This run uses the IHP SG13G2 PDK with a modified .lib file. The gates' delay, capacitance and power values were changed, so the results differ from those of the original IHP SG13G2. The other PDK files (.lef, .gds, wire RC) are unchanged.

File: src/rtl/vga_timing_rx.sv
// rtl/vga_timing_rx.sv - sink-side VGA timing recovery, checking and lock detection
//
// Purpose: consumes active-low hSyncIn/vSyncIn from a timing generator on the
// same pixelClk, measures line and frame timing, verifies it against the
// parameters, declares lock after LOCK_FRAMES consecutive good frames, and
// regenerates x/y coordinates and visibility flags.
//
// Ports:
//   pixelClk     in   1   pixel clock, all logic on posedge
//   rst          in   1   synchronous reset, active-high
//   hSyncIn      in   1   hsync, active-low
//   vSyncIn      in   1   vsync, active-low
//   lockedOut    out  1   timing verified and tracking
//   xCor         out  10  recovered x (lags generator x by one cycle)
//   yCor         out  10  recovered y
//   hVis         out  1   lockedOut & xCor < H_VISIBLE
//   vVis         out  1   lockedOut & yCor < V_VISIBLE
//   de           out  1   hVis & vVis
//   measHPeriod  out  11  last hsync fall-to-fall period, cycles
//   measVLines   out  10  last vsync fall-to-fall period, lines
//   errCount     out  16  (ERROR_COUNT_EN only) saturating LOCKED->SEARCH count
//
// Optional feature macro: ERROR_COUNT_EN
module vga_timing_rx #(
  parameter int H_VISIBLE    = 640,
  parameter int H_SYNC_START = 656,
  parameter int H_SYNC_LEN   = 96,
  parameter int H_TOTAL      = 800,
  parameter int V_VISIBLE    = 480,
  parameter int V_SYNC_START = 490,
  parameter int V_SYNC_LEN   = 2,
  parameter int V_TOTAL      = 525,
  parameter int LOCK_FRAMES  = 2
) (
  input  logic        pixelClk,
  input  logic        rst,
  input  logic        hSyncIn,
  input  logic        vSyncIn,
  output logic        lockedOut,
  output logic [9:0]  xCor,
  output logic [9:0]  yCor,
  output logic        hVis,
  output logic        vVis,
  output logic        de,
  output logic [10:0] measHPeriod,
  output logic [9:0]  measVLines
`ifdef ERROR_COUNT_EN
  ,
  output logic [15:0] errCount
`endif
);

  localparam logic [9:0]  X_LAST  = 10'(H_TOTAL - 1);
  localparam logic [9:0]  Y_LAST  = 10'(V_TOTAL - 1);
  localparam logic [9:0]  X_LOAD  = 10'(H_SYNC_START);
  localparam logic [9:0]  Y_LOAD  = 10'(V_SYNC_START);
  localparam logic [9:0]  X_VIS   = 10'(H_VISIBLE);
  localparam logic [9:0]  Y_VIS   = 10'(V_VISIBLE);
  localparam logic [10:0] H_TOT   = 11'(H_TOTAL);
  localparam logic [10:0] H_SLEN  = 11'(H_SYNC_LEN);
  localparam logic [10:0] V_TOT   = 11'(V_TOTAL);
  localparam logic [10:0] V_SLEN  = 11'(V_SYNC_LEN);
  localparam logic [10:0] H_WD    = 11'(2 * H_TOTAL);
  localparam logic [10:0] V_WD    = 11'(2 * V_TOTAL);
  localparam logic [10:0] CNT_MAX = '1;
  localparam logic [3:0]  LOCK_N  = 4'(LOCK_FRAMES);

  typedef enum logic [1:0] {SEARCH, CHECK, LOCKED} state_t;

  state_t      state_q;
  logic [3:0]  good_q;
  logic        frame_err_q, locked_q;
  logic        hs_q, vs_q;
  logic [9:0]  x_q, x_d, y_q, y_d;
  logic [10:0] hper_q, hper_d, hwid_q, hwid_d;
  logic [10:0] vlines_q, vlines_d, vwid_q, vwid_d;
  logic        hseen_q, hseen_d, vseen_q, vseen_d;
  logic [10:0] meas_h_q, meas_h_d;
  logic [9:0]  meas_v_q, meas_v_d;

  function automatic logic [10:0] sat_inc(input logic [10:0] v);
    return (v == CNT_MAX) ? v : v + 11'd1;
  endfunction

  // Edges compare the incoming sample with the registered one, so the fall is
  // seen in the same cycle the generator shows H_SYNC_START; this makes
  // xCor(t) equal the generator x of the previous cycle.
  logic hs_fall, hs_rise, vs_fall;
  assign hs_fall = hs_q & ~hSyncIn;
  assign hs_rise = ~hs_q & hSyncIn;
  assign vs_fall = vs_q & ~vSyncIn;

  // Period is only meaningful once a previous fall has been observed.
  logic h_bad, v_bad, wd_bad, drop;
  assign h_bad  = (hs_fall & hseen_q & (hper_q != H_TOT)) |
                  (hs_rise & (hwid_q != H_SLEN));
  assign v_bad  = vs_fall & ((vlines_q != V_TOT) | (vwid_q != V_SLEN));
  assign wd_bad = (hper_q > H_WD) | (vlines_q > V_WD);
  assign drop   = (state_q == LOCKED) & (h_bad | v_bad | wd_bad);

  always_comb begin
    x_d      = x_q;
    y_d      = y_q;
    hper_d   = hs_fall ? 11'd1 : sat_inc(hper_q);
    hwid_d   = hwid_q;
    vlines_d = vlines_q;
    vwid_d   = vwid_q;
    hseen_d  = hseen_q | hs_fall;
    vseen_d  = vseen_q | vs_fall;
    meas_h_d = (hs_fall & hseen_q) ? hper_q : meas_h_q;
    meas_v_d = (vs_fall & vseen_q) ? vlines_q[9:0] : meas_v_q;

    if (hs_fall)            x_d = X_LOAD;
    else if (x_q == X_LAST) x_d = '0;
    else                    x_d = x_q + 10'd1;

    if (vs_fall)                      y_d = Y_LOAD;
    else if (!hs_fall && x_q == X_LAST) y_d = (y_q == Y_LAST) ? '0 : y_q + 10'd1;

    if (hs_fall)    hwid_d = 11'd1;
    else if (!hs_q) hwid_d = sat_inc(hwid_q);

    // A hsync fall coincident with the vsync fall belongs to the new frame.
    if (vs_fall) begin
      vlines_d = {10'd0, hs_fall};
      vwid_d   = {10'd0, hs_fall};
    end else if (hs_fall) begin
      vlines_d = sat_inc(vlines_q);
      if (!vs_q) vwid_d = sat_inc(vwid_q);
    end

    if (drop) begin
      hseen_d = 1'b0;
      vseen_d = 1'b0;
    end
  end

  always_ff @(posedge pixelClk) begin
    if (rst) begin
      hs_q     <= 1'b1;
      vs_q     <= 1'b1;
      x_q      <= '0;
      y_q      <= '0;
      hper_q   <= '0;
      hwid_q   <= '0;
      vlines_q <= '0;
      vwid_q   <= '0;
      hseen_q  <= 1'b0;
      vseen_q  <= 1'b0;
      meas_h_q <= '0;
      meas_v_q <= '0;
    end else begin
      hs_q     <= hSyncIn;
      vs_q     <= vSyncIn;
      x_q      <= x_d;
      y_q      <= y_d;
      hper_q   <= hper_d;
      hwid_q   <= hwid_d;
      vlines_q <= vlines_d;
      vwid_q   <= vwid_d;
      hseen_q  <= hseen_d;
      vseen_q  <= vseen_d;
      meas_h_q <= meas_h_d;
      meas_v_q <= meas_v_d;
    end
  end

`ifdef ERROR_COUNT_EN
  logic [15:0] err_cnt_q;
  assign errCount = err_cnt_q;
`endif

  always_ff @(posedge pixelClk) begin
    if (rst) begin
      state_q     <= SEARCH;
      good_q      <= '0;
      frame_err_q <= 1'b0;
      locked_q    <= 1'b0;
`ifdef ERROR_COUNT_EN
      err_cnt_q   <= '0;
`endif
    end else begin
      case (state_q)
        SEARCH: begin
          if (vs_fall) begin
            state_q     <= CHECK;
            good_q      <= '0;
            frame_err_q <= 1'b0;
          end
        end
        CHECK: begin
          if (vs_fall) begin
            frame_err_q <= 1'b0;
            if (!(frame_err_q | h_bad | wd_bad) && vlines_q == V_TOT && vwid_q == V_SLEN) begin
              good_q <= good_q + 4'd1;
              if (good_q + 4'd1 == LOCK_N) begin
                state_q  <= LOCKED;
                locked_q <= 1'b1;
              end
            end else begin
              good_q <= '0;
            end
          end else if (h_bad | wd_bad) begin
            frame_err_q <= 1'b1;
          end
        end
        LOCKED: begin
          if (drop) begin
            state_q  <= SEARCH;
            locked_q <= 1'b0;
`ifdef ERROR_COUNT_EN
            if (err_cnt_q != 16'hFFFF) err_cnt_q <= err_cnt_q + 16'd1;
`endif
          end
        end
        default: begin
          state_q  <= SEARCH;
          locked_q <= 1'b0;
        end
      endcase
    end
  end

  assign lockedOut   = locked_q;
  assign xCor        = x_q;
  assign yCor        = y_q;
  assign hVis        = locked_q & (x_q < X_VIS);
  assign vVis        = locked_q & (y_q < Y_VIS);
  assign de          = hVis & vVis;
  assign measHPeriod = meas_h_q;
  assign measVLines  = meas_v_q;

endmodule

File: config.mk
export PLATFORM = ihp-sg13g2
export DESIGN_NAME = vga_timing_rx
export DESIGN_NICKNAME = d
export VERILOG_FILES = /design/src/rtl/vga_timing_rx.sv
export SDC_FILE = /design/constraint.sdc
export NUM_CORES = 1
export LEC_CHECK = 0
export ABC_AREA = 1
export ABC_CLOCK_PERIOD_IN_PS = 6800
export BUFFER_PORTS_ARGS = -buffer_cell sg13g2_buf_1
export CAP_MARGIN = 30
export CORE_ASPECT_RATIO = 1.5
export CORE_MARGIN = 18
export CORE_UTILIZATION = 40
export CTS_CLUSTER_DIAMETER = 60
export DETAILED_ROUTE_END_ITERATION = 10
export LIB_FILES = /design/modified/sg13g2_stdcell_typ_1p20V_25C.lib
export SYNTH_ARGS = -nofsm -noshare
export SYNTH_HDL_FRONTEND = slang
export SYNTH_SLANG_ARGS = --single-unit
File: constraint.sdc
create_clock -name pixelClk -period 6.8 [get_ports pixelClk]
set_clock_uncertainty 0.2 [all_clocks]
set_input_delay 0.68 -clock pixelClk [delete_from_list [all_inputs] [get_ports pixelClk]]
set_output_delay 0.68 -clock pixelClk [all_outputs]
set_load 0.05 [all_outputs]
File: ihp-sg13g2_excerpts/config.mk
# Excerpt of ihp-sg13g2/config.mk
# The design's config.mk overrides what is set with ?=.
export DONT_USE_CELLS += \
sg13g2_lgcp_1 \
sg13g2_sighold \
sg13g2_slgcp_1 \
sg13g2_dfrbp_2
export IO_PLACER_V ?= Metal2
export IO_PLACER_H ?= Metal3
export CORE_MARGIN ?= 17.5
export PLACE_DENSITY ?= 0.65
export MIN_ROUTING_LAYER    ?= Metal2
export MAX_ROUTING_LAYER    ?= Metal5
File: ihp-sg13g2_excerpts/tech.lef
# Excerpt of ihp-sg13g2/lef/sg13g2_tech.lef
LAYER Metal2
  TYPE ROUTING ;
  DIRECTION VERTICAL ;
  PITCH 0.48 ;
  WIDTH 0.20 ;
END Metal2
LAYER Metal3
  TYPE ROUTING ;
  DIRECTION HORIZONTAL ;
  PITCH 0.42 ;
  WIDTH 0.20 ;
END Metal3
LAYER Metal4
  TYPE ROUTING ;
  DIRECTION VERTICAL ;
  PITCH 0.48 ;
  WIDTH 0.20 ;
END Metal4
LAYER Metal5
  TYPE ROUTING ;
  DIRECTION HORIZONTAL ;
  PITCH 0.42 ;
  WIDTH 0.20 ;
END Metal5
# Excerpt of ihp-sg13g2/lef/sg13g2_stdcell.lef
SITE CoreSite
  CLASS CORE ;
  SIZE 0.48 BY 3.78 ;
END CoreSite
File: ihp-sg13g2_excerpts/setRC.tcl
# Excerpt of ihp-sg13g2/setRC.tcl
# kohm/um and pF/um, for estimates until the routed wires are extracted.
set_layer_rc -layer Metal2 -resistance 2.53519E-03 -capacitance 1.69121E-04
set_layer_rc -layer Metal3 -resistance 1.54329E-03 -capacitance 1.82832E-04
set_layer_rc -layer Metal4 -resistance 6.31424E-04 -capacitance 1.66454E-04
set_layer_rc -layer Metal5 -resistance 6.84051E-04 -capacitance 8.57431E-05
set_wire_rc -signal -resistance 2.07259E-03 -capacitance 1.73072E-04
set_wire_rc -clock -resistance 2.48603E-03 -capacitance 1.44812E-04
File: ihp-sg13g2_excerpts/modified/cells.lib
/* modified .lib (not the original values) */
/* An excerpt, not the whole library; the values are the modified ones that the flow read. It holds,
   for a selection of cell families, the type with the most instances after synthesis of run 1. Some
   cells of the worst setup path after synthesis of run 1 are included. Delay tables are given for
   some arcs of that path, cut to the rows and columns near its slews and loads. The other tables
   are samples, cut to their first index points. Other cells, attributes and tables are omitted. */
/* /design/modified/sg13g2_stdcell_typ_1p20V_25C.lib (modified) */
library (sg13g2_stdcell_typ_1p20V_25C) {
  delay_model : table_lookup;
  capacitive_load_unit (1,pf);
  leakage_power_unit : "1pW";
  time_unit : "1ns";
  voltage_unit : "1V";
  nom_voltage : 1.2;
  power_lut_template (POWER_7x7ds1) {
    variable_1 : input_transition_time;
    variable_2 : total_output_net_capacitance;
  }
  lu_table_template (TIMING_DELAY_7x7ds1) {
    variable_1 : input_net_transition;
    variable_2 : total_output_net_capacitance;
  }
  power_lut_template (passive_POWER_7x1ds1) {
    variable_1 : input_transition_time;
  }
  cell (sg13g2_a21oi_1) {
    area : 9.072;
    cell_leakage_power : 121.346;
    pin (Y) {
      direction : "output";
      function : "!((A1*A2)+B1)";
      timing () {
        related_pin : "A1";
        timing_sense : negative_unate;
        timing_type : combinational;
        cell_rise (TIMING_DELAY_7x7ds1) {
          index_1 ("0.0186, 0.0966");
          index_2 ("0.001, 0.0234, 0.039");
          values ( \
            "0.0652052, 0.248397, 0.373543", \
            "0.10098, 0.293515, 0.41925" \
          );
        }
      }
      internal_power () {
        related_pin : "B1";
        rise_power (POWER_7x7ds1) {
          index_1 ("0.0186, 0.0966, 0.174");
          index_2 ("0.001, 0.0234, 0.039");
          values ( \
            "0.00169768, 0.0020364, 0.00200516", \
            "0.00165268, 0.00184801, 0.00188437", \
            "0.00176926, 0.00179006, 0.0018351" \
          );
        }
      }
    }
    pin (A1) {
      direction : "input";
      capacitance : 0.00259197;
    }
    pin (A2) {
      direction : "input";
      capacitance : 0.00262256;
    }
    pin (B1) {
      direction : "input";
      capacitance : 0.00247533;
    }
  }
  cell (sg13g2_and2_1) {
    area : 9.072;
    cell_leakage_power : 161.004;
    pin (X) {
      direction : "output";
      function : "(A*B)";
      timing () {
        related_pin : "A";
        timing_sense : positive_unate;
        timing_type : combinational;
        cell_rise (TIMING_DELAY_7x7ds1) {
          index_1 ("0.0186, 0.0966");
          index_2 ("0.001, 0.0234");
          values ( \
            "0.078894, 0.160748", \
            "0.1172, 0.200212" \
          );
        }
      }
    }
    pin (A) {
      direction : "input";
      capacitance : 0.0021866;
    }
    pin (B) {
      direction : "input";
      capacitance : 0.00218106;
    }
  }
  cell (sg13g2_buf_1) {
    area : 7.2576;
    cell_leakage_power : 174.301;
    pin (X) {
      direction : "output";
      function : "A";
      timing () {
        related_pin : "A";
        timing_sense : positive_unate;
        timing_type : combinational;
        cell_rise (TIMING_DELAY_7x7ds1) {
          index_1 ("0.0186, 0.0966");
          index_2 ("0.001, 0.0234, 0.039");
          values ( \
            "0.0506949, 0.117621, 0.162069", \
            "0.0846338, 0.152213, 0.196733" \
          );
        }
      }
    }
    pin (A) {
      direction : "input";
      capacitance : 0.0026708;
    }
  }
  cell (sg13g2_dfrbpq_1) {
    area : 48.9888;
    cell_leakage_power : 939.349;
    pin (Q) {
      direction : "output";
      function : "IQ";
      timing () {
        related_pin : "CLK";
        timing_sense : non_unate;
        timing_type : rising_edge;
        cell_fall (TIMING_DELAY_7x7ds1) {
          index_1 ("0.0186, 0.0966, 0.174");
          index_2 ("0.039, 0.0648");
          values ( \
            "0.404593, 0.499426", \
            "0.467461, 0.562244", \
            "0.50932, 0.604072" \
          );
        }
      }
    }
    pin (CLK) {
      direction : "input";
      capacitance : 0.0025758;
      internal_power () {
        rise_power (passive_POWER_7x1ds1) {
          index_1 ("0.0186, 0.0966");
          values ( \
            "0.00607574, 0.00586328" \
          );
        }
      }
    }
    pin (D) {
      direction : "input";
      capacitance : 0.00132025;
    }
    pin (RESET_B) {
      direction : "input";
      capacitance : 0.00473059;
    }
    ff (IQ,IQN) {
      clear : "RESET_B'";
      clocked_on : "CLK";
      next_state : "D";
    }
  }
  cell (sg13g2_inv_1) {
    area : 5.4432;
    cell_leakage_power : 141.127;
    pin (Y) {
      direction : "output";
      function : "!(A)";
      timing () {
        related_pin : "A";
        timing_sense : negative_unate;
        timing_type : combinational;
        cell_rise (TIMING_DELAY_7x7ds1) {
          index_1 ("0.174, 0.3294");
          index_2 ("0.001, 0.0234");
          values ( \
            "0.0736944, 0.239935", \
            "0.0915605, 0.3175" \
          );
        }
      }
    }
    pin (A) {
      direction : "input";
      capacitance : 0.00243733;
    }
  }
  cell (sg13g2_nand2_1) {
    area : 7.2576;
    cell_leakage_power : 95.0574;
    pin (Y) {
      direction : "output";
      function : "!(A*B)";
      timing () {
        related_pin : "A";
        timing_sense : negative_unate;
        timing_type : combinational;
        cell_rise (TIMING_DELAY_7x7ds1) {
          index_1 ("0.0186, 0.0966");
          index_2 ("0.001, 0.0234");
          values ( \
            "0.0354401, 0.135502", \
            "0.0681807, 0.20204" \
          );
        }
      }
    }
    pin (A) {
      direction : "input";
      capacitance : 0.00349198;
    }
    pin (B) {
      direction : "input";
      capacitance : 0.00360353;
    }
  }
  cell (sg13g2_nor2_1) {
    area : 7.2576;
    cell_leakage_power : 101.996;
    pin (Y) {
      direction : "output";
      function : "!(A+B)";
      internal_power () {
        related_pin : "B";
        rise_power (POWER_7x7ds1) {
          index_1 ("0.0186, 0.0966, 0.174");
          index_2 ("0.001, 0.0234");
          values ( \
            "0.00135263, 0.00160562", \
            "0.00130212, 0.00145224", \
            "0.00139542, 0.00143885" \
          );
        }
      }
    }
    pin (A) {
      direction : "input";
      capacitance : 0.00297987;
    }
    pin (B) {
      direction : "input";
      capacitance : 0.00286068;
    }
  }
  cell (sg13g2_nor2b_1) {
    area : 9.072;
    pin (Y) {
      direction : "output";
      function : "!(A+!B_N)";
      timing () {
        related_pin : "B_N";
        timing_sense : positive_unate;
        timing_type : combinational;
        cell_rise (TIMING_DELAY_7x7ds1) {
          index_1 ("0.3294, 0.6408, 1.263");
          index_2 ("0.039, 0.0648");
          values ( \
            "0.498378, 0.69312", \
            "0.557028, 0.752067", \
            "0.640828, 0.835843" \
          );
        }
      }
    }
    pin (A) {
      direction : "input";
      capacitance : 0.00286501;
    }
    pin (B_N) {
      direction : "input";
      capacitance : 0.00222061;
    }
  }
  cell (sg13g2_nor3_1) {
    area : 9.072;
    pin (Y) {
      direction : "output";
      function : "!(A+B+C)";
      timing () {
        related_pin : "B";
        timing_sense : negative_unate;
        timing_type : combinational;
        cell_fall (TIMING_DELAY_7x7ds1) {
          index_1 ("0.0966, 0.174, 0.3294");
          index_2 ("0.001, 0.0234");
          values ( \
            "0.0727447, 0.161674", \
            "0.0935157, 0.207904", \
            "0.121142, 0.277535" \
          );
        }
      }
      timing () {
        related_pin : "C";
        timing_sense : negative_unate;
        timing_type : combinational;
        cell_rise (TIMING_DELAY_7x7ds1) {
          index_1 ("0.0186, 0.0966");
          index_2 ("0.039, 0.0648, 0.108");
          values ( \
            "0.514197, 0.809681, 1.30397", \
            "0.553436, 0.84973, 1.34592" \
          );
        }
      }
    }
    pin (A) {
      direction : "input";
      capacitance : 0.00295076;
    }
    pin (B) {
      direction : "input";
      capacitance : 0.00296181;
    }
    pin (C) {
      direction : "input";
      capacitance : 0.00284078;
    }
  }
  cell (sg13g2_o21ai_1) {
    area : 9.072;
    cell_leakage_power : 195.026;
    pin (Y) {
      direction : "output";
      function : "!((A1+A2)*B1)";
      timing () {
        related_pin : "A1";
        timing_sense : negative_unate;
        timing_type : combinational;
        cell_rise (TIMING_DELAY_7x7ds1) {
          index_1 ("0.0186, 0.0966");
          index_2 ("0.001, 0.0234, 0.039");
          values ( \
            "0.0748625, 0.250462, 0.370702", \
            "0.10679, 0.286756, 0.407313" \
          );
        }
      }
    }
    pin (A1) {
      direction : "input";
      capacitance : 0.00394471;
    }
    pin (A2) {
      direction : "input";
      capacitance : 0.0039085;
    }
    pin (B1) {
      direction : "input";
      capacitance : 0.00375527;
    }
  }
  cell (sg13g2_tiehi) {
    area : 7.2576;
    cell_leakage_power : 84.7765;
    pin (L_HI) {
      direction : "output";
      function : "1";
    }
  }
  cell (sg13g2_xnor2_1) {
    area : 14.5152;
    cell_leakage_power : 350.581;
    pin (Y) {
      direction : "output";
      function : "!(A^B)";
      timing () {
        related_pin : "A";
        timing_sense : non_unate;
        timing_type : combinational;
        cell_rise (TIMING_DELAY_7x7ds1) {
          index_1 ("0.0186, 0.0966");
          index_2 ("0.001, 0.0234");
          values ( \
            "0.0538521, 0.184551", \
            "0.0811184, 0.216397" \
          );
        }
      }
    }
    pin (A) {
      direction : "input";
      capacitance : 0.00562179;
    }
    pin (B) {
      direction : "input";
      capacitance : 0.00508831;
    }
  }
}
Results with the modified .lib:
# Word-level counts from Yosys, hierarchy flattened
# Cells that the tools add are included.
[word_totals] register_bits=97 latch_bits=0 output_inout_bits=45 input_bits=4 ram_bits=0 mem_count=0 wordCells=149 rom_bits=0
[op_classes] shifts=0 div=0 n_bitwise=30 muxes=36 n_eq_ne=27 n_mul=0 add_sub_neg=7 n_reduce_logical=23 n_lt_le_gt_ge=4
[op_table] op="$add A11 B1 Y11 const B" count=4
[op_table] op="$eq A11 B11 Y1 const B" count=4
[op_table] op="$mux W10" count=3
[op_table] op="$gt A11 B11 Y1 const B" count=2
[op_table] op="$ne A11 B10 Y1 const B" count=2
[op_table] op="$add A10 B1 Y10 const B" count=2
[op_table] op="$eq A10 B10 Y1 const B" count=2
[op_table] op="$mux W1" count=19
[op_table] op="$mux W9" count=2
[op_table] op="$ne A2 B2 Y1 const B" count=9
[op_table] op="$and A1 B1 Y1" count=12
[op_table] op="$mux W4" count=3
[op_table] op="$reduce_and A3 Y1" count=4
[op_table] op="$eq A11 B10 Y1 const B" count=1
[op_table] op="$eq A11 B2 Y1 const B" count=1
[op_table] op="$ne A11 B2 Y1 const B" count=1
[op_table] op="$ne A11 B7 Y1 const B" count=1
[op_table] op="$lt A10 B10 Y1 const B" count=1
[op_table] op="$lt A10 B9 Y1 const B" count=1
[op_table] op="$mux W2" count=5
[op_table] op="$or A1 B1 Y1" count=10
[op_table] op="$reduce_and A5 Y1" count=2
[op_table] op="$not A1 Y1" count=8
[op_table] op="$pmux W4 S2" count=1
[op_table] op="other kinds (16)" count=27

# Logic depth before layout (Yosys ltp)
# Gate-level depths: netlist of run 1.
[logic_depth] word_depth=13 mapped_depth=13 mapped_depth_nobuf=13

# Worst setup path after synthesis of run 1
# No wires, ideal clock.
[synth_timing] path_type="register to output" startpoint="reg y_q[8] (netlist: yCor[8])" endpoint="out de" n_path_buf=0 slack_ns=3.816 path_stages_with_launch=5 required_time_ns=5.920 arrival_ns=2.104 cell_sequence="dfrbpq_1 > inv_1 > nor3_1 > nor3_1 > nor2b_1"
[synth_between] elab_chain_len=3
[synth_lines] element="from (decl)" line_no="74" rtl="logic [9:0] x_q, x_d, y_q, y_d;"
[synth_lines] element="from (signal assigned)" line_no="156" rtl="y_q <= y_d;"
[synth_lines] element="$lt A10 B9 Y1" line_no="228" rtl="assign vVis = locked_q & (y_q < Y_VIS);"
[synth_lines] element="$and A1 B1 Y1" line_no="228"
[synth_lines] element="via vVis" line_no="43" rtl="output logic vVis,"
[synth_lines] element="$and A1 B1 Y1" line_no="229" rtl="assign de = hVis & vVis;"
[synth_lines] element="to (decl)" line_no="44" rtl="output logic de,"
# The timed path passes the listed nets, and every way through them passes these cells.

# Worst setup path in the final report of run 1
[layout_timing] startpoint="reg hs_q" endpoint="reg locked_q (netlist: lockedOut)"
[layout_between] elab_chain_len=11 word_cells_on_any_way=18 classes_between="2 x eq/ne; 12 x bitwise; 4 x reduce/logical"
[layout_lines] element="from (decl)" line_no="73" rtl="logic hs_q, vs_q;"
[layout_lines] element="from (signal assigned)" line_no="153" rtl="hs_q <= hSyncIn;"
[layout_lines] element="$and A1 B1 Y1 / $not A1 Y1 (equally long branches)"
[layout_lines] element="$and A1 B1 Y1 (on tied branches)" line_no="95, 90"
[layout_lines] element="$and A1 B1 Y1 (on tied branches)" line_no="95, 96"
[layout_lines] element="$or A1 B1 Y1 *" line_no="95" rtl="assign h_bad = (hs_fall & hseen_q & (hper_q != H_TOT)) |"
[layout_lines] element="$or A1 B1 Y1 (2 in series)" line_no="194" rtl="if (!(frame_err_q | h_bad | wd_bad) && vlines_q == V_TOT && vwid_q == V_SLEN) begin"
[layout_lines] element="$logic_not A1 Y1" line_no="194"
[layout_lines] element="$logic_and A1 B1 Y1 (2 in series)" line_no="194"
[layout_lines] element="$ne A2 B2 Y1 (no line)"
[layout_lines] element="$reduce_and A5 Y1 (no line) *"
[layout_lines] element="to (signal assigned)" line_no="198" rtl="locked_q <= 1'b1;"
[layout_lines] element="to (signal assigned)" line_no="210" rtl="locked_q <= 1'b0;"
[layout_lines] element="to (signal assigned)" line_no="218" rtl="locked_q <= 1'b0;"
[layout_lines] element="to (decl)" line_no="72" rtl="logic frame_err_q, locked_q;"
# Every way passes the cells marked *; elsewhere a longest branch is shown, timed or not.
# A chain may end at the register's enable or synchronous reset.

# Cells and area after synthesis of run 1, for the excerpt's cell types
[synth_cell_usage] cell_type="dfrbpq_1" count=97 total_area_um2=4751.9
[synth_cell_usage] cell_type="nor2_1" count=96 total_area_um2=696.7
[synth_cell_usage] cell_type="inv_1" count=79 total_area_um2=430.0
[synth_cell_usage] cell_type="a21oi_1" count=68 total_area_um2=616.9
[synth_cell_usage] cell_type="nor3_1" count=47 total_area_um2=426.4
[synth_cell_usage] cell_type="nand2_1" count=39 total_area_um2=283.0
[synth_cell_usage] cell_type="o21ai_1" count=36 total_area_um2=326.6
[synth_cell_usage] cell_type="xnor2_1" count=18 total_area_um2=261.3
[synth_cell_usage] cell_type="nor2b_1" count=15 total_area_um2=136.1
[synth_cell_usage] cell_type="buf_1" count=9 total_area_um2=65.3
[synth_cell_usage] cell_type="and2_1" count=8 total_area_um2=72.6
[synth_cell_usage] cell_type="tiehi" count=1 total_area_um2=7.3
[synth_cell_usage] cell_type="types not in the excerpt (19)" count=73 total_area_um2=858.2
[synth_cell_usage] cell_type="total" count=586 total_area_um2=8932.3

# Worst setup path after synthesis of run 1, arc by arc
# No wires, ideal clock.
[synth_launch] path_type="register to output" launch_clock_arrival_ns=0.0000
[synth_arcs] cell_type="dfrbpq_1" arc="CLK to Q" edges="rise to fall" input_transition_ns=0.0000 load_pF=0.0554 arc_delay_ns=0.4497
[synth_arcs] cell_type="inv_1" arc="A to Y" edges="fall to rise" input_transition_ns=0.2885 load_pF=0.0106 arc_delay_ns=0.1768
[synth_arcs] cell_type="nor3_1" arc="B to Y" edges="rise to fall" input_transition_ns=0.1461 load_pF=0.0063 arc_delay_ns=0.1109
[synth_arcs] cell_type="nor3_1" arc="C to Y" edges="fall to rise" input_transition_ns=0.0727 load_pF=0.0522 arc_delay_ns=0.6935
[synth_arcs] cell_type="nor2b_1" arc="B_N to Y" edges="rise to rise" input_transition_ns=0.8840 load_pF=0.0500 arc_delay_ns=0.6729
[synth_capture] arrival_ns=2.1038 required_time_ns=5.9200 slack_ns=3.8162

Results with the modified .lib:
==> results of run 1 <==
logic make-up (layout without fill, tap and decap cells):
logic type / after synthesis / count (layout)
simple gates: 254 / 254
other cells: 1 / 97
buf+inv: 99 / 181
xor+xnor: 20 / 20
flops: 97 / 97
compound gates: 115 / 115
where the power goes:
part | internal (mW) | switching [mW] | total [mW]
Combinational | 0.0109 | 0.0535 | 0.0646
Sequential | 0.434 | 0.00777 | 0.442
Clock | 0.231 | 0.183 | 0.415
Total | 0.677 | 0.244 | 0.922
sequential cells by signal, indices dropped and copies added, names as in the netlist:
signal / count
state_q: 2
hseen_q: 1
vs_q: 1
hwid_q: 11
hper_q: 11
good_q: 4
vseen_q: 1
vlines_q: 11
measVLines: 10
hs_q: 1
vwid_q: 11
xCor: 10
measHPeriod: 11
yCor: 10
frame_err_q: 1
lockedOut: 1
synthesized netlist by cell type:
| library cell | n |
|---|---|
| sg13g2_and2_1 | 8 |
| sg13g2_a21oi_2 | 6 |
| sg13g2_a21oi_1 | 68 |
| sg13g2_o21ai_1 | 36 |
| sg13g2_nor3_1 | 47 |
| sg13g2_nor2b_1 | 15 |
| sg13g2_nand2b_1 | 4 |
| sg13g2_xor2_1 | 2 |
| sg13g2_nor2_2 | 8 |
| sg13g2_inv_1 | 79 |
| sg13g2_buf_4 | 2 |
| sg13g2_nand4_1 | 1 |
| sg13g2_nand2_2 | 13 |
| sg13g2_nor3_2 | 5 |
| sg13g2_buf_2 | 2 |
| sg13g2_dfrbpq_1 | 97 |
| sg13g2_nand3_1 | 7 |
| sg13g2_nand3b_1 | 1 |
| sg13g2_inv_8 | 1 |
| sg13g2_a221oi_1 | 4 |
| sg13g2_xnor2_1 | 18 |
| sg13g2_inv_4 | 3 |
| sg13g2_a21o_1 | 1 |
| sg13g2_nor4_1 | 5 |
| sg13g2_tiehi | 1 |
| sg13g2_and3_1 | 3 |
| sg13g2_buf_1 | 9 |
| sg13g2_nor2_1 | 96 |
| sg13g2_nand2_1 | 39 |
| sg13g2_nor2b_2 | 2 |
| sg13g2_inv_2 | 3 |
worst paths after layout:
path                               start                     end  cells after the start
setup reg to reg         hs_q$_SDFF_PP1_  lockedOut$_SDFFE_PP0P_                     11
hold reg to reg   good_q[0]$_SDFFE_PP0P_  good_q[0]$_SDFFE_PP0P_                      2
setup / recovery         hs_q$_SDFF_PP1_  lockedOut$_SDFFE_PP0P_                     11
hold / removal    good_q[0]$_SDFFE_PP0P_  good_q[0]$_SDFFE_PP0P_                      2
layout make-up:
cell class | count | area share
flip-flops and latches | 97 | 0.439
multi-input cells | 389 | 0.328
clock buffers | 32 | 0.0792
tie cells | 97 | 0.0650
inverters | 86 | 0.0464
repair buffers | 63 | 0.0422
critical path, stage by stage, from the launching register on:
cell             delay, ns
sg13g2_dfrbpq_1       0.32
sg13g2_inv_2          0.11
sg13g2_nor2_1         0.50
sg13g2_nand2_2        0.44
sg13g2_a21oi_1        0.27
sg13g2_nor3_1         0.12
sg13g2_nand3_1        0.14
sg13g2_nor2_1         0.10
sg13g2_nor2b_1        0.15
sg13g2_nand3_1        0.19
sg13g2_nor2b_1        0.15
sg13g2_nor2b_1        0.07
metal layers:
layer | global-route usage | wire [µm] | vias to the layer above
Metal5 | 0 | 11 | -
Metal4 | 0.00153 | 323 | 3
Metal3 | 0.0842 | 5530 | 49
Metal2 | 0.180 | 9620 | 1706
Metal1 | - | - | 2224
per-stage QoR:
| stage | utilization | instances | worst slack [ns] | area (µm²) | hold WS (ns) |
|---|---|---|---|---|---|
| 2_1_floorplan | - | 682 | 3.82 | 9630 | 0.232 |
| 3_3_place_gp | 0.453 | 732 | 3.69 | 9970 | 0.255 |
| 3_5_place_dp | 0.453 | 732 | 3.48 | 9970 | 0.259 |
| 4_1_cts | 0.492 | 764 | 3.79 | 10800 | 0.273 |
| 5_1_grt | 0.492 | 764 | 3.47 | 10800 | 0.287 |
| 6_report | 0.492 | 764 | 3.83 | 10800 | 0.270 |
==> impl_results.rst, run 1 <==
.. list-table::
   :header-rows: 1

   * - Metric
     - Value
   * - Number of max-fanout violations in the final report
     - 1
   * - Number of nets in the layout
     - ~760
   * - Number of search-and-repair iterations in the first detailed-routing pass
     - 4
   * - Buffers added on ports
     - 48
   * - Measured slew at the worst slew-check pin
     - between 0.6 and 0.7 ns
   * - Syn Area/Cell
     - about 15 µm²
   * - Proportion of synthesized area in mux cells
     - 0
   * - Wire length of the first global-routing pass
     - approximately 25 mm
   * - # resized after CTS
     - 0
   * - Area of the die
     - 0.0346 mm²
   * - PnR Total Power
     - approximately 0.9 mW
   * - Antenna Diode Count
     - 0
   * - Leakage power figure
     - 1110 nW
   * - Number of antenna-violating nets in the routed design
     - 0
   * - H-Tree Level Count
     - 4
   * - Area share of the largest cell type after synthesis
     - 0.532
   * - Maximum number of pins on one net before global-route repair
     - 17
   * - Outcome
     - finished, violations left
   * - Tot GR Track Use
     - 0.0642
   * - DIE HEIGHT
     - about 220 µm
   * - Fraction of final layout cells with drive strength greater than 1
     - 0.0759
   * - Endpoint arrival time on the critical path
     - slightly below 3 ns
   * - Post-CTS setup buffer count
     - 0
   * - Number of tap instances
     - 0
   * - Routed Wire Length
     - roughly 15 mm
   * - Clock transition at the registers of the reported paths
     - 0.03 ns
   * - Effective utilization at floorplan
     - 0.405
   * - Mapped Area
     - roughly 0.0089 mm²
   * - Synth Register Bits
     - 97
   * - Post-Route Setup TNS
     - 0 ns
   * - Vias per Instance
     - ~5.2
   * - Endpoint class of the critical path
     - flop
   * - Share of the synthesized area in compound gates (AO/OA/AOI/OAI)
     - 0.123
   * - DRC viols
     - 0
   * - Yosys warning count
     - 1
   * - Detail-routed net length per standard cell
     - ~20 µm
   * - Dpl hpwl
     - ~12 mm
   * - Top fanout value on the critical path
     - 8
   * - Number of standard-cell rows in the floorplan
     - 48
   * - Worst endpoint required time
     - around 6.7 ns
   * - CORE AREA
     - roughly 0.022 mm²
   * - Final hold viol count
     - 0
   * - Pwr/cell area
     - 85.1 mW/mm²
   * - Via Count
     - 3982
   * - Clock latency of the later-clocked register in the worst-skew pair
     - 0.33 ns
   * - CTS sink cnt
     - 97
   * - Combinational family with the most area after synthesis
     - simple AND/OR/NAND/NOR gates
   * - Area of the multi-input gates
     - 0.00356 mm²
   * - Min Clock Period, post-route
     - about 3.0 ns
   * - Maximum root-to-sink buffer count
     - 2
   * - Buffer cell driving the clock tree root
     - sg13g2_buf_8
   * - TritonCTS Buffers
     - 17
   * - Highest-count cells in the layout ignoring fill and taps
     - sg13g2_dfrbpq_1, sg13g2_tiehi, sg13g2_nor2_1
   * - Signed area change from the synthesized netlist to the final layout
     - 21.3%
   * - Number of antenna violations at the first check in global routing
     - 0
   * - Area share of xor/xnor cells in the synthesized design
     - 0.0325
   * - HP Class
     - reg -> reg
   * - Final clock period utilization by the worst path
     - 0.437
   * - Final setup violation count
     - 0
   * - Relative slew margins
     - 0.757
   * - Slack of the worst reg-to-reg path
     - 3.83 ns
   * - TritonCTS clock tree
     - done
   * - Number of library cell types mapped by synthesis
     - 31
   * - Number of design-rule violations left by the first detailed-router iteration
     - approximately 170
   * - Worst Path Class, Setup
     - reg -> reg
   * - Pins Over Slew Limit
     - 0
   * - Filler instances
     - 1291
   * - Cell types occupying the most area after synthesis
     - sg13g2_dfrbpq_1, sg13g2_nor2_1, sg13g2_a21oi_1
   * - Violated checks
     - fanout limit
   * - Unrepaired setup endpoints after global routing
     - false
   * - Max-cap violation count
     - 0
   * - Post-synthesis simple-gate area fraction
     - 0.243
   * - Vias in the first global route
     - between 4000 and 5000
   * - Remaining global-route overflow
     - 0
   * - Peak Freq
     - between 0.3 and 0.4 GHz
   * - Sequential-to-total area share from yosys stat
     - 0.532
   * - Maximum resistive drop on vdd
     - roughly 1400 µV
   * - Hold Buf Count CTS
     - 0
   * - Largest area contributor in the netlist
     - sg13g2_dfrbpq_1
   * - Ports placed on the boundary
     - 49
   * - Routability Congestion
     - roughly 0.47
   * - Worst Setup Start Kind
     - flop
   * - Die X-Extent
     - ~160 µm
   * - Register area
     - around 0.0048 mm²
   * - Post-synthesis cell count
     - between 500 and 600
No activity file was read; power rests on OpenSTA's default activity.
==> run 2: changes to the inputs <==
--- a/config.mk
+++ b/config.mk
@@ -6,7 +6,7 @@
 export NUM_CORES = 1
 export LEC_CHECK = 0
 export ABC_AREA = 1
-export ABC_CLOCK_PERIOD_IN_PS = 6800
+export ABC_CLOCK_PERIOD_IN_PS = 2600
 export BUFFER_PORTS_ARGS = -buffer_cell sg13g2_buf_1
 export CAP_MARGIN = 30
 export CORE_ASPECT_RATIO = 1.5
==> constraint.sdc (replaced) <==
create_clock -name pixelClk -period 2.6 [get_ports pixelClk]
set_clock_uncertainty 0.2 [all_clocks]
set_input_delay 0.26 -clock pixelClk [delete_from_list [all_inputs] [get_ports pixelClk]]
set_output_delay 0.26 -clock pixelClk [all_outputs]
set_load 0.05 [all_outputs]
Results with the modified .lib:
==> impl_results.rst, run 2 (synthesized netlist as in run 1, its figures left out) <==
.. list-table::
   :header-rows: 1

   * - Metric
     - Value
   * - Post-route design area
     - between 0.01 and 0.015 mm²
   * - CP max-delay cell
     - sg13g2_dfrbpq_1
   * - PnR Total Power
     - between 2 and 2.5 mW
   * - Clock transition at the registers of the reported paths
     - about 0.03 ns
   * - Number of antenna-violating nets in the routed design
     - 0
   * - Via Count
     - 4062
   * - Share of power burned in the clock network
     - 0.448
   * - DRC viols
     - 0
   * - Leakage power figure
     - around 1100 nW
   * - TritonCTS Buffers
     - 17
   * - Area of the die
     - between 0.03 and 0.04 mm²
   * - Crit path buf inv count
     - 2
   * - Die X-Extent
     - roughly 160 µm
   * - Effective utilization at floorplan
     - 0.405
   * - Number of standard-cell rows in the floorplan
     - 48
   * - Most numerous cell on the critical path
     - sg13g2_nor2_2
   * - Commonest non-fill, non-tap cell in the layout
     - sg13g2_buf_1
   * - Switching power as a share of total power
     - 0.266
   * - Internal cell power
     - approximately 1.8 mW
   * - Switch Pwr
     - between 0.6 and 0.7 mW
   * - Buffers added on ports
     - 48
   * - Buffer cell driving the clock tree root
     - sg13g2_buf_8
   * - Measured slew at the worst slew-check pin
     - between 0.3 and 0.4 ns
   * - Worst endpoint required time
     - approximately 2.5 ns
   * - Final hold viol count
     - 0
   * - Proportion of power drawn by flip-flops and latches
     - 0.479
   * - Worst Path Class, Setup
     - reg -> reg
   * - Antenna Diode Count
     - 0
   * - WHS
     - between 0.015 and 0.02 ns
   * - Vias in the first global route
     - slightly above 4000
   * - Maximum resistive drop on vdd
     - around 2400 µV
   * - Final setup violation count
     - 0
   * - DP Cell Count
     - approximately 750
   * - DIE HEIGHT
     - 219 µm
   * - Critical-path cell list
     - nand3_1 > nor3_2 > nand2_2 > nor2_2 > nand2_2 > nor2_2 > a21oi_2 > buf_4 > inv_8 > nor2_2 > nand2b_1 > a21oi_2
   * - Relative slew margins
     - 0.876
   * - Number of tap instances
     - 0
   * - Vias per Instance
     - around 5.1
   * - Wire length of the first global-routing pass
     - ~25 mm
   * - Crit-path leading delay family
     - simple AND/OR/NAND/NOR gates
   * - Top fanout value on the critical path
     - 7
   * - Post-place instance area
     - just over 0.01 mm²
   * - Outcome
     - finished, violations left
   * - Fin cells
     - approximately 800
   * - Maximum number of pins on one net before global-route repair
     - 17
   * - CORE AREA
     - roughly 0.022 mm²
   * - Routed Wire Length
     - around 16 mm
   * - Pins Over Slew Limit
     - 0
   * - H-Tree Level Count
     - 4
   * - Part of the total power dissipated in combinational logic
     - 0.073
   * - TritonCTS clock tree
     - done
   * - Pwr/cell area
     - around 220 mW/mm²
   * - CTS sink cnt
     - between 90 and 100
   * - Filler instances
     - 1307
   * - Dpl hpwl
     - about 12 mm
   * - Ports placed on the boundary
     - approximately 50
   * - Worst Setup Start Kind
     - flop
   * - Number of antenna violations at the first check in global routing
     - 0
   * - Number of design-rule violations left by the first detailed-router iteration
     - 154
   * - Remaining global-route overflow
     - 0
   * - Fraction of final layout cells with drive strength greater than 1
     - 0.0789
   * - Signed area change from the synthesized netlist to the final layout
     - 24.4%
   * - Max-cap violation count
     - 0
   * - Routability Congestion
     - ~0.47
   * - Highest-count cells in the layout ignoring fill and taps
     - sg13g2_buf_1, sg13g2_tiehi, sg13g2_nor2_1, sg13g2_dfrbpq_1, sg13g2_inv_1
   * - Clock latency of the later-clocked register in the worst-skew pair
     - roughly 0.33 ns
   * - Number of nets in the layout
     - roughly 800
   * - Endpoint class of the critical path
     - flop
   * - Number of search-and-repair iterations in the first detailed-routing pass
     - 4
   * - Number of max-fanout violations in the final report
     - 1
   * - Final clock period utilization by the worst path
     - 0.939
   * - Maximum root-to-sink buffer count
     - 2
   * - Min Clock Period, post-route
     - around 2.4 ns
   * - Violated checks
     - fanout limit
   * - HP Class
     - in -> reg
   * - Peak Freq
     - 0.410 GHz
   * - Delay of the slowest critical-path stage
     - 0.41 ns
   * - Detail-routed net length per standard cell
     - 19.6 µm
   * - Tot GR Track Use
     - 0.0640
   * - Endpoint arrival time on the critical path
     - between 2 and 2.5 ns
## run 2: cell types whose count changed in the layout (fill, tap and decap cells not counted), sizes merged
cell | before | now
dlygate4sd3 | 0 | 1
buf | 95 | 128
## run 2: stage by stage
stage                     utilization   TNS, ns  setup slack (ns)
after floorplan                     -         0            0.0335
after global placement          0.459         0             0.183
after detailed placement        0.459         0             0.122
after CTS                       0.499         0             0.102
after global routing            0.504  -0.00781          -0.00781
final                           0.504         0             0.160
## run 2: final cells by class
type	instances	area, µm²	area share
Sequential cell	97	4760	0.428
Multi-Input combinational cell	389	3570	0.321
Clock buffer	32	858	0.0772
Timing Repair Buffer	97	720	0.0648
Tie cell	97	704	0.0634
Inverter	86	503	0.0452
## run 2: power by group through the flow
stage	Clock (mW)	Sequential [mW]	Combinational, mW
final	1.08	1.16	0.176
after global routing	1.16	1.16	0.198
after CTS	1.11	1.16	0.173
after detailed placement	0	1.17	0.171
after global placement	0	1.17	0.169
after floorplan	0	1.21	0.0808
## run 2: final timing paths
kind	slack (ns)	endpoint	depth (start not counted)	startpoint
hold reg to reg	0.28	measHPeriod[3]$_SDFFE_PP0P_	2	measHPeriod[3]$_SDFFE_PP0P_
setup / recovery	0.16	vlines_q[0]$_SDFFE_PP0P_	12	vlines_q[2]$_SDFFE_PP0P_
setup reg to reg	0.16	vlines_q[0]$_SDFFE_PP0P_	12	vlines_q[2]$_SDFFE_PP0P_
hold / removal	0.02	vs_q$_SDFF_PP1_	3	vSyncIn
## run 2: worst min-delay path, cell delays in order
cell	delay [ns]
sg13g2_buf_1	0.07
sg13g2_nor2_1	0.09
sg13g2_inv_1	0.06
## run 2: per-layer routing
layer   wire [µm]  share of wire  vias to the layer above  GRT usage
Metal5          0              0                        -          0
Metal4        189          0.012                        0          0
Metal3       5600           0.36                       29     0.0868
Metal2       9830           0.63                     1743      0.178
Metal1          -              -                     2290          -
## run 2: repair_timing
action	CTS	global route
setup endpoints to repair	0	18
resized for setup	0	4
hold buffers	1	0
setup buffers	0	14
endpoints found under the hold margin	1	0
==> run 3: changes to the inputs <==
--- a/config.mk
+++ b/config.mk
@@ -6,7 +6,7 @@
 export NUM_CORES = 1
 export LEC_CHECK = 0
 export ABC_AREA = 1
-export ABC_CLOCK_PERIOD_IN_PS = 2600
+export ABC_CLOCK_PERIOD_IN_PS = 2900
 export BUFFER_PORTS_ARGS = -buffer_cell sg13g2_buf_1
 export CAP_MARGIN = 30
 export CORE_ASPECT_RATIO = 1.5
==> constraint.sdc (replaced) <==
create_clock -name pixelClk -period 2.9 [get_ports pixelClk]
set_clock_uncertainty 0.2 [all_clocks]
set_input_delay 0.29 -clock pixelClk [delete_from_list [all_inputs] [get_ports pixelClk]]
set_output_delay 0.29 -clock pixelClk [all_outputs]
set_load 0.05 [all_outputs]
Results with the modified .lib:
==> impl_results.rst, run 3 (synthesized netlist as in run 1, its figures left out) <==
.. list-table::
   :header-rows: 1

   * - Metric
     - Value
   * - DIE HEIGHT
     - approximately 220 µm
   * - Pwr/cell area
     - between 150 and 200 mW/mm²
   * - Number of antenna violations at the first check in global routing
     - 0
   * - HP Class
     - in -> reg
   * - Routability Congestion
     - around 0.47
   * - Number of tap instances
     - 0
   * - Maximum number of pins on one net before global-route repair
     - 17
   * - Signed area change from the synthesized netlist to the final layout
     - 21.8%
   * - Length of routed wiring on Metal2
     - roughly 9.6 mm
   * - TritonCTS Buffers
     - 17
   * - Remaining global-route overflow
     - 0
   * - Antenna Diode Count
     - 0
   * - Number of nets in the layout
     - 761
   * - Pins Over Slew Limit
     - 0
   * - Delay of the slowest critical-path stage
     - roughly 0.42 ns
   * - Detail-routed net length per standard cell
     - 19.8 µm
   * - Tot GR Track Use
     - 0.0619
   * - WHS
     - 0.0222 ns
   * - Endpoint class of the critical path
     - flop
   * - Final clock period utilization by the worst path
     - 0.916
   * - Post-Route Setup TNS
     - 0 ns
   * - Number of standard-cell rows in the floorplan
     - 48
   * - Final setup violation count
     - 0
   * - Most numerous cell on the critical path
     - sg13g2_nor2_2
   * - Post-place instance area
     - 0.0100 mm²
   * - Fin cells
     - a little under 800
   * - Buffers added on ports
     - 48
   * - Total length of routed Metal4 wires
     - a little over 200 µm
   * - CORE AREA
     - ~0.022 mm²
   * - Post-route design area
     - around 0.011 mm²
   * - Vias in the first global route
     - 3987
   * - Maximum resistive drop on vdd
     - between 2000 and 2500 µV
   * - Leakage power figure
     - 1090 nW
   * - Register area
     - about 0.0048 mm²
   * - Buffer cell driving the clock tree root
     - sg13g2_buf_8
   * - Number of search-and-repair iterations in the first detailed-routing pass
     - 4
   * - Worst Setup Start Kind
     - flop
   * - Critical-path cell list
     - nand3_1 > nor3_2 > nand2_2 > nor2_2 > nand2_2 > nor2_2 > a21oi_2 > inv_8 > nor2_2 > nand2b_1 > a21oi_2
   * - Endpoint arrival time on the critical path
     - 2.57 ns
   * - Dpl hpwl
     - about 12 mm
   * - Area of the multi-input gates
     - approximately 0.0036 mm²
   * - Number of max-fanout violations in the final report
     - 1
   * - DP Cell Count
     - around 740
   * - Peak Freq
     - 0.376 GHz
   * - Slack of the critical path
     - between 0.2 and 0.25 ns
   * - TritonCTS clock tree
     - done
   * - Die X-Extent
     - approximately 160 µm
   * - DRC viols
     - 0
   * - Relative slew margins
     - 0.818
   * - Final hold viol count
     - 0
   * - Number of design-rule violations left by the first detailed-router iteration
     - between 150 and 200
   * - CTS sink cnt
     - between 90 and 100
   * - H-Tree Level Count
     - 4
   * - Violated checks
     - fanout limit
   * - Routed Wire Length
     - 15.2 mm
   * - Wire length of the first global-routing pass
     - between 20 and 25 mm
   * - Wire length on Metal3
     - approximately 5.4 mm
   * - Hold Buf Count CTS
     - 0
   * - Min Clock Period, post-route
     - 2.66 ns
   * - Max-cap violation count
     - 0
   * - Maximum root-to-sink buffer count
     - 2
   * - Area of the die
     - 0.0346 mm²
   * - Post-placement setup slack
     - 0.314 ns
   * - Ports placed on the boundary
     - slightly below 50
   * - Highest-count cells in the layout ignoring fill and taps
     - sg13g2_dfrbpq_1, sg13g2_tiehi, sg13g2_nor2_1
   * - Via Count
     - between 4000 and 5000
   * - Effective utilization at floorplan
     - 0.405
   * - Clock transition at the registers of the reported paths
     - about 0.03 ns
   * - CP max-delay cell
     - sg13g2_nand3_1
   * - Clock latency of the later-clocked register in the worst-skew pair
     - 0.34 ns
   * - Fraction of final layout cells with drive strength greater than 1
     - 0.0766
   * - Number of antenna-violating nets in the routed design
     - 0
   * - Top fanout value on the critical path
     - 7
   * - # resized after CTS
     - 0
   * - Vias per Instance
     - between 5 and 6
   * - Worst Path Class, Setup
     - reg -> reg
   * - Worst endpoint required time
     - 2.82 ns
   * - Unrepaired setup endpoints after global routing
     - false
   * - Outcome
     - finished, violations left
   * - Filler instances
     - between 1000 and 1500
   * - Post-CTS setup buffer count
     - 0
   * - Measured slew at the worst slew-check pin
     - between 0.4 and 0.5 ns
[run 3: where the power goes]
part	internal (mW)	total (mW)	switching, mW
registers	1.02	1.04	0.0185
clock network	0.543	0.974	0.430
logic	0.0265	0.153	0.127
[run 3: metrics by stage]
stage | utilization | power [mW]
after global placement | 0.455 | 1.20
after CTS | 0.494 | 2.19
after detailed placement | 0.455 | 1.20
after floorplan | - | 1.16
final | 0.494 | 2.16
after global routing | 0.494 | 2.26
[run 3: per-layer routing]
| metal | GRT usage | vias up | share of wire |
|---|---|---|---|
| Metal1 | - | 2236 | - |
| Metal2 | 0.176 | 1751 | 0.63 |
| Metal3 | 0.0803 | 28 | 0.35 |
| Metal4 | 0 | 0 | 0.013 |
| Metal5 | 0 | - | 0 |
[run 3: worst paths after layout]
| path | from | to | slack [ns] | depth (start not counted) |
|---|---|---|---|---|
| worst max register to register | vlines_q[2]$_SDFFE_PP0P_ | vlines_q[0]$_SDFFE_PP0P_ | 0.24 | 11 |
| worst min register to register | measHPeriod[5]$_SDFFE_PP0P_ | measHPeriod[5]$_SDFFE_PP0P_ | 0.27 | 2 |
| worst max-delay path | vlines_q[2]$_SDFFE_PP0P_ | vlines_q[0]$_SDFFE_PP0P_ | 0.24 | 11 |
| worst min-delay path | hSyncIn | hs_q$_SDFF_PP1_ | 0.02 | 3 |
[run 3: worst max-delay path, delay by kind of cell, from the launching register on]
kind / cells / cell delay [ns]
simple gates: 8 / 1.41
flops: 1 / 0.38
compound gates: 2 / 0.35
buf+inv: 1 / 0.10
[run 3: final cells by class]
class / instances / area share
repair buffers: 69 / 0.0462
flip-flops and latches: 97 / 0.437
clock buffers: 32 / 0.0789
tie cells: 97 / 0.0647
inverters: 86 / 0.0462
multi-input cells: 389 / 0.327
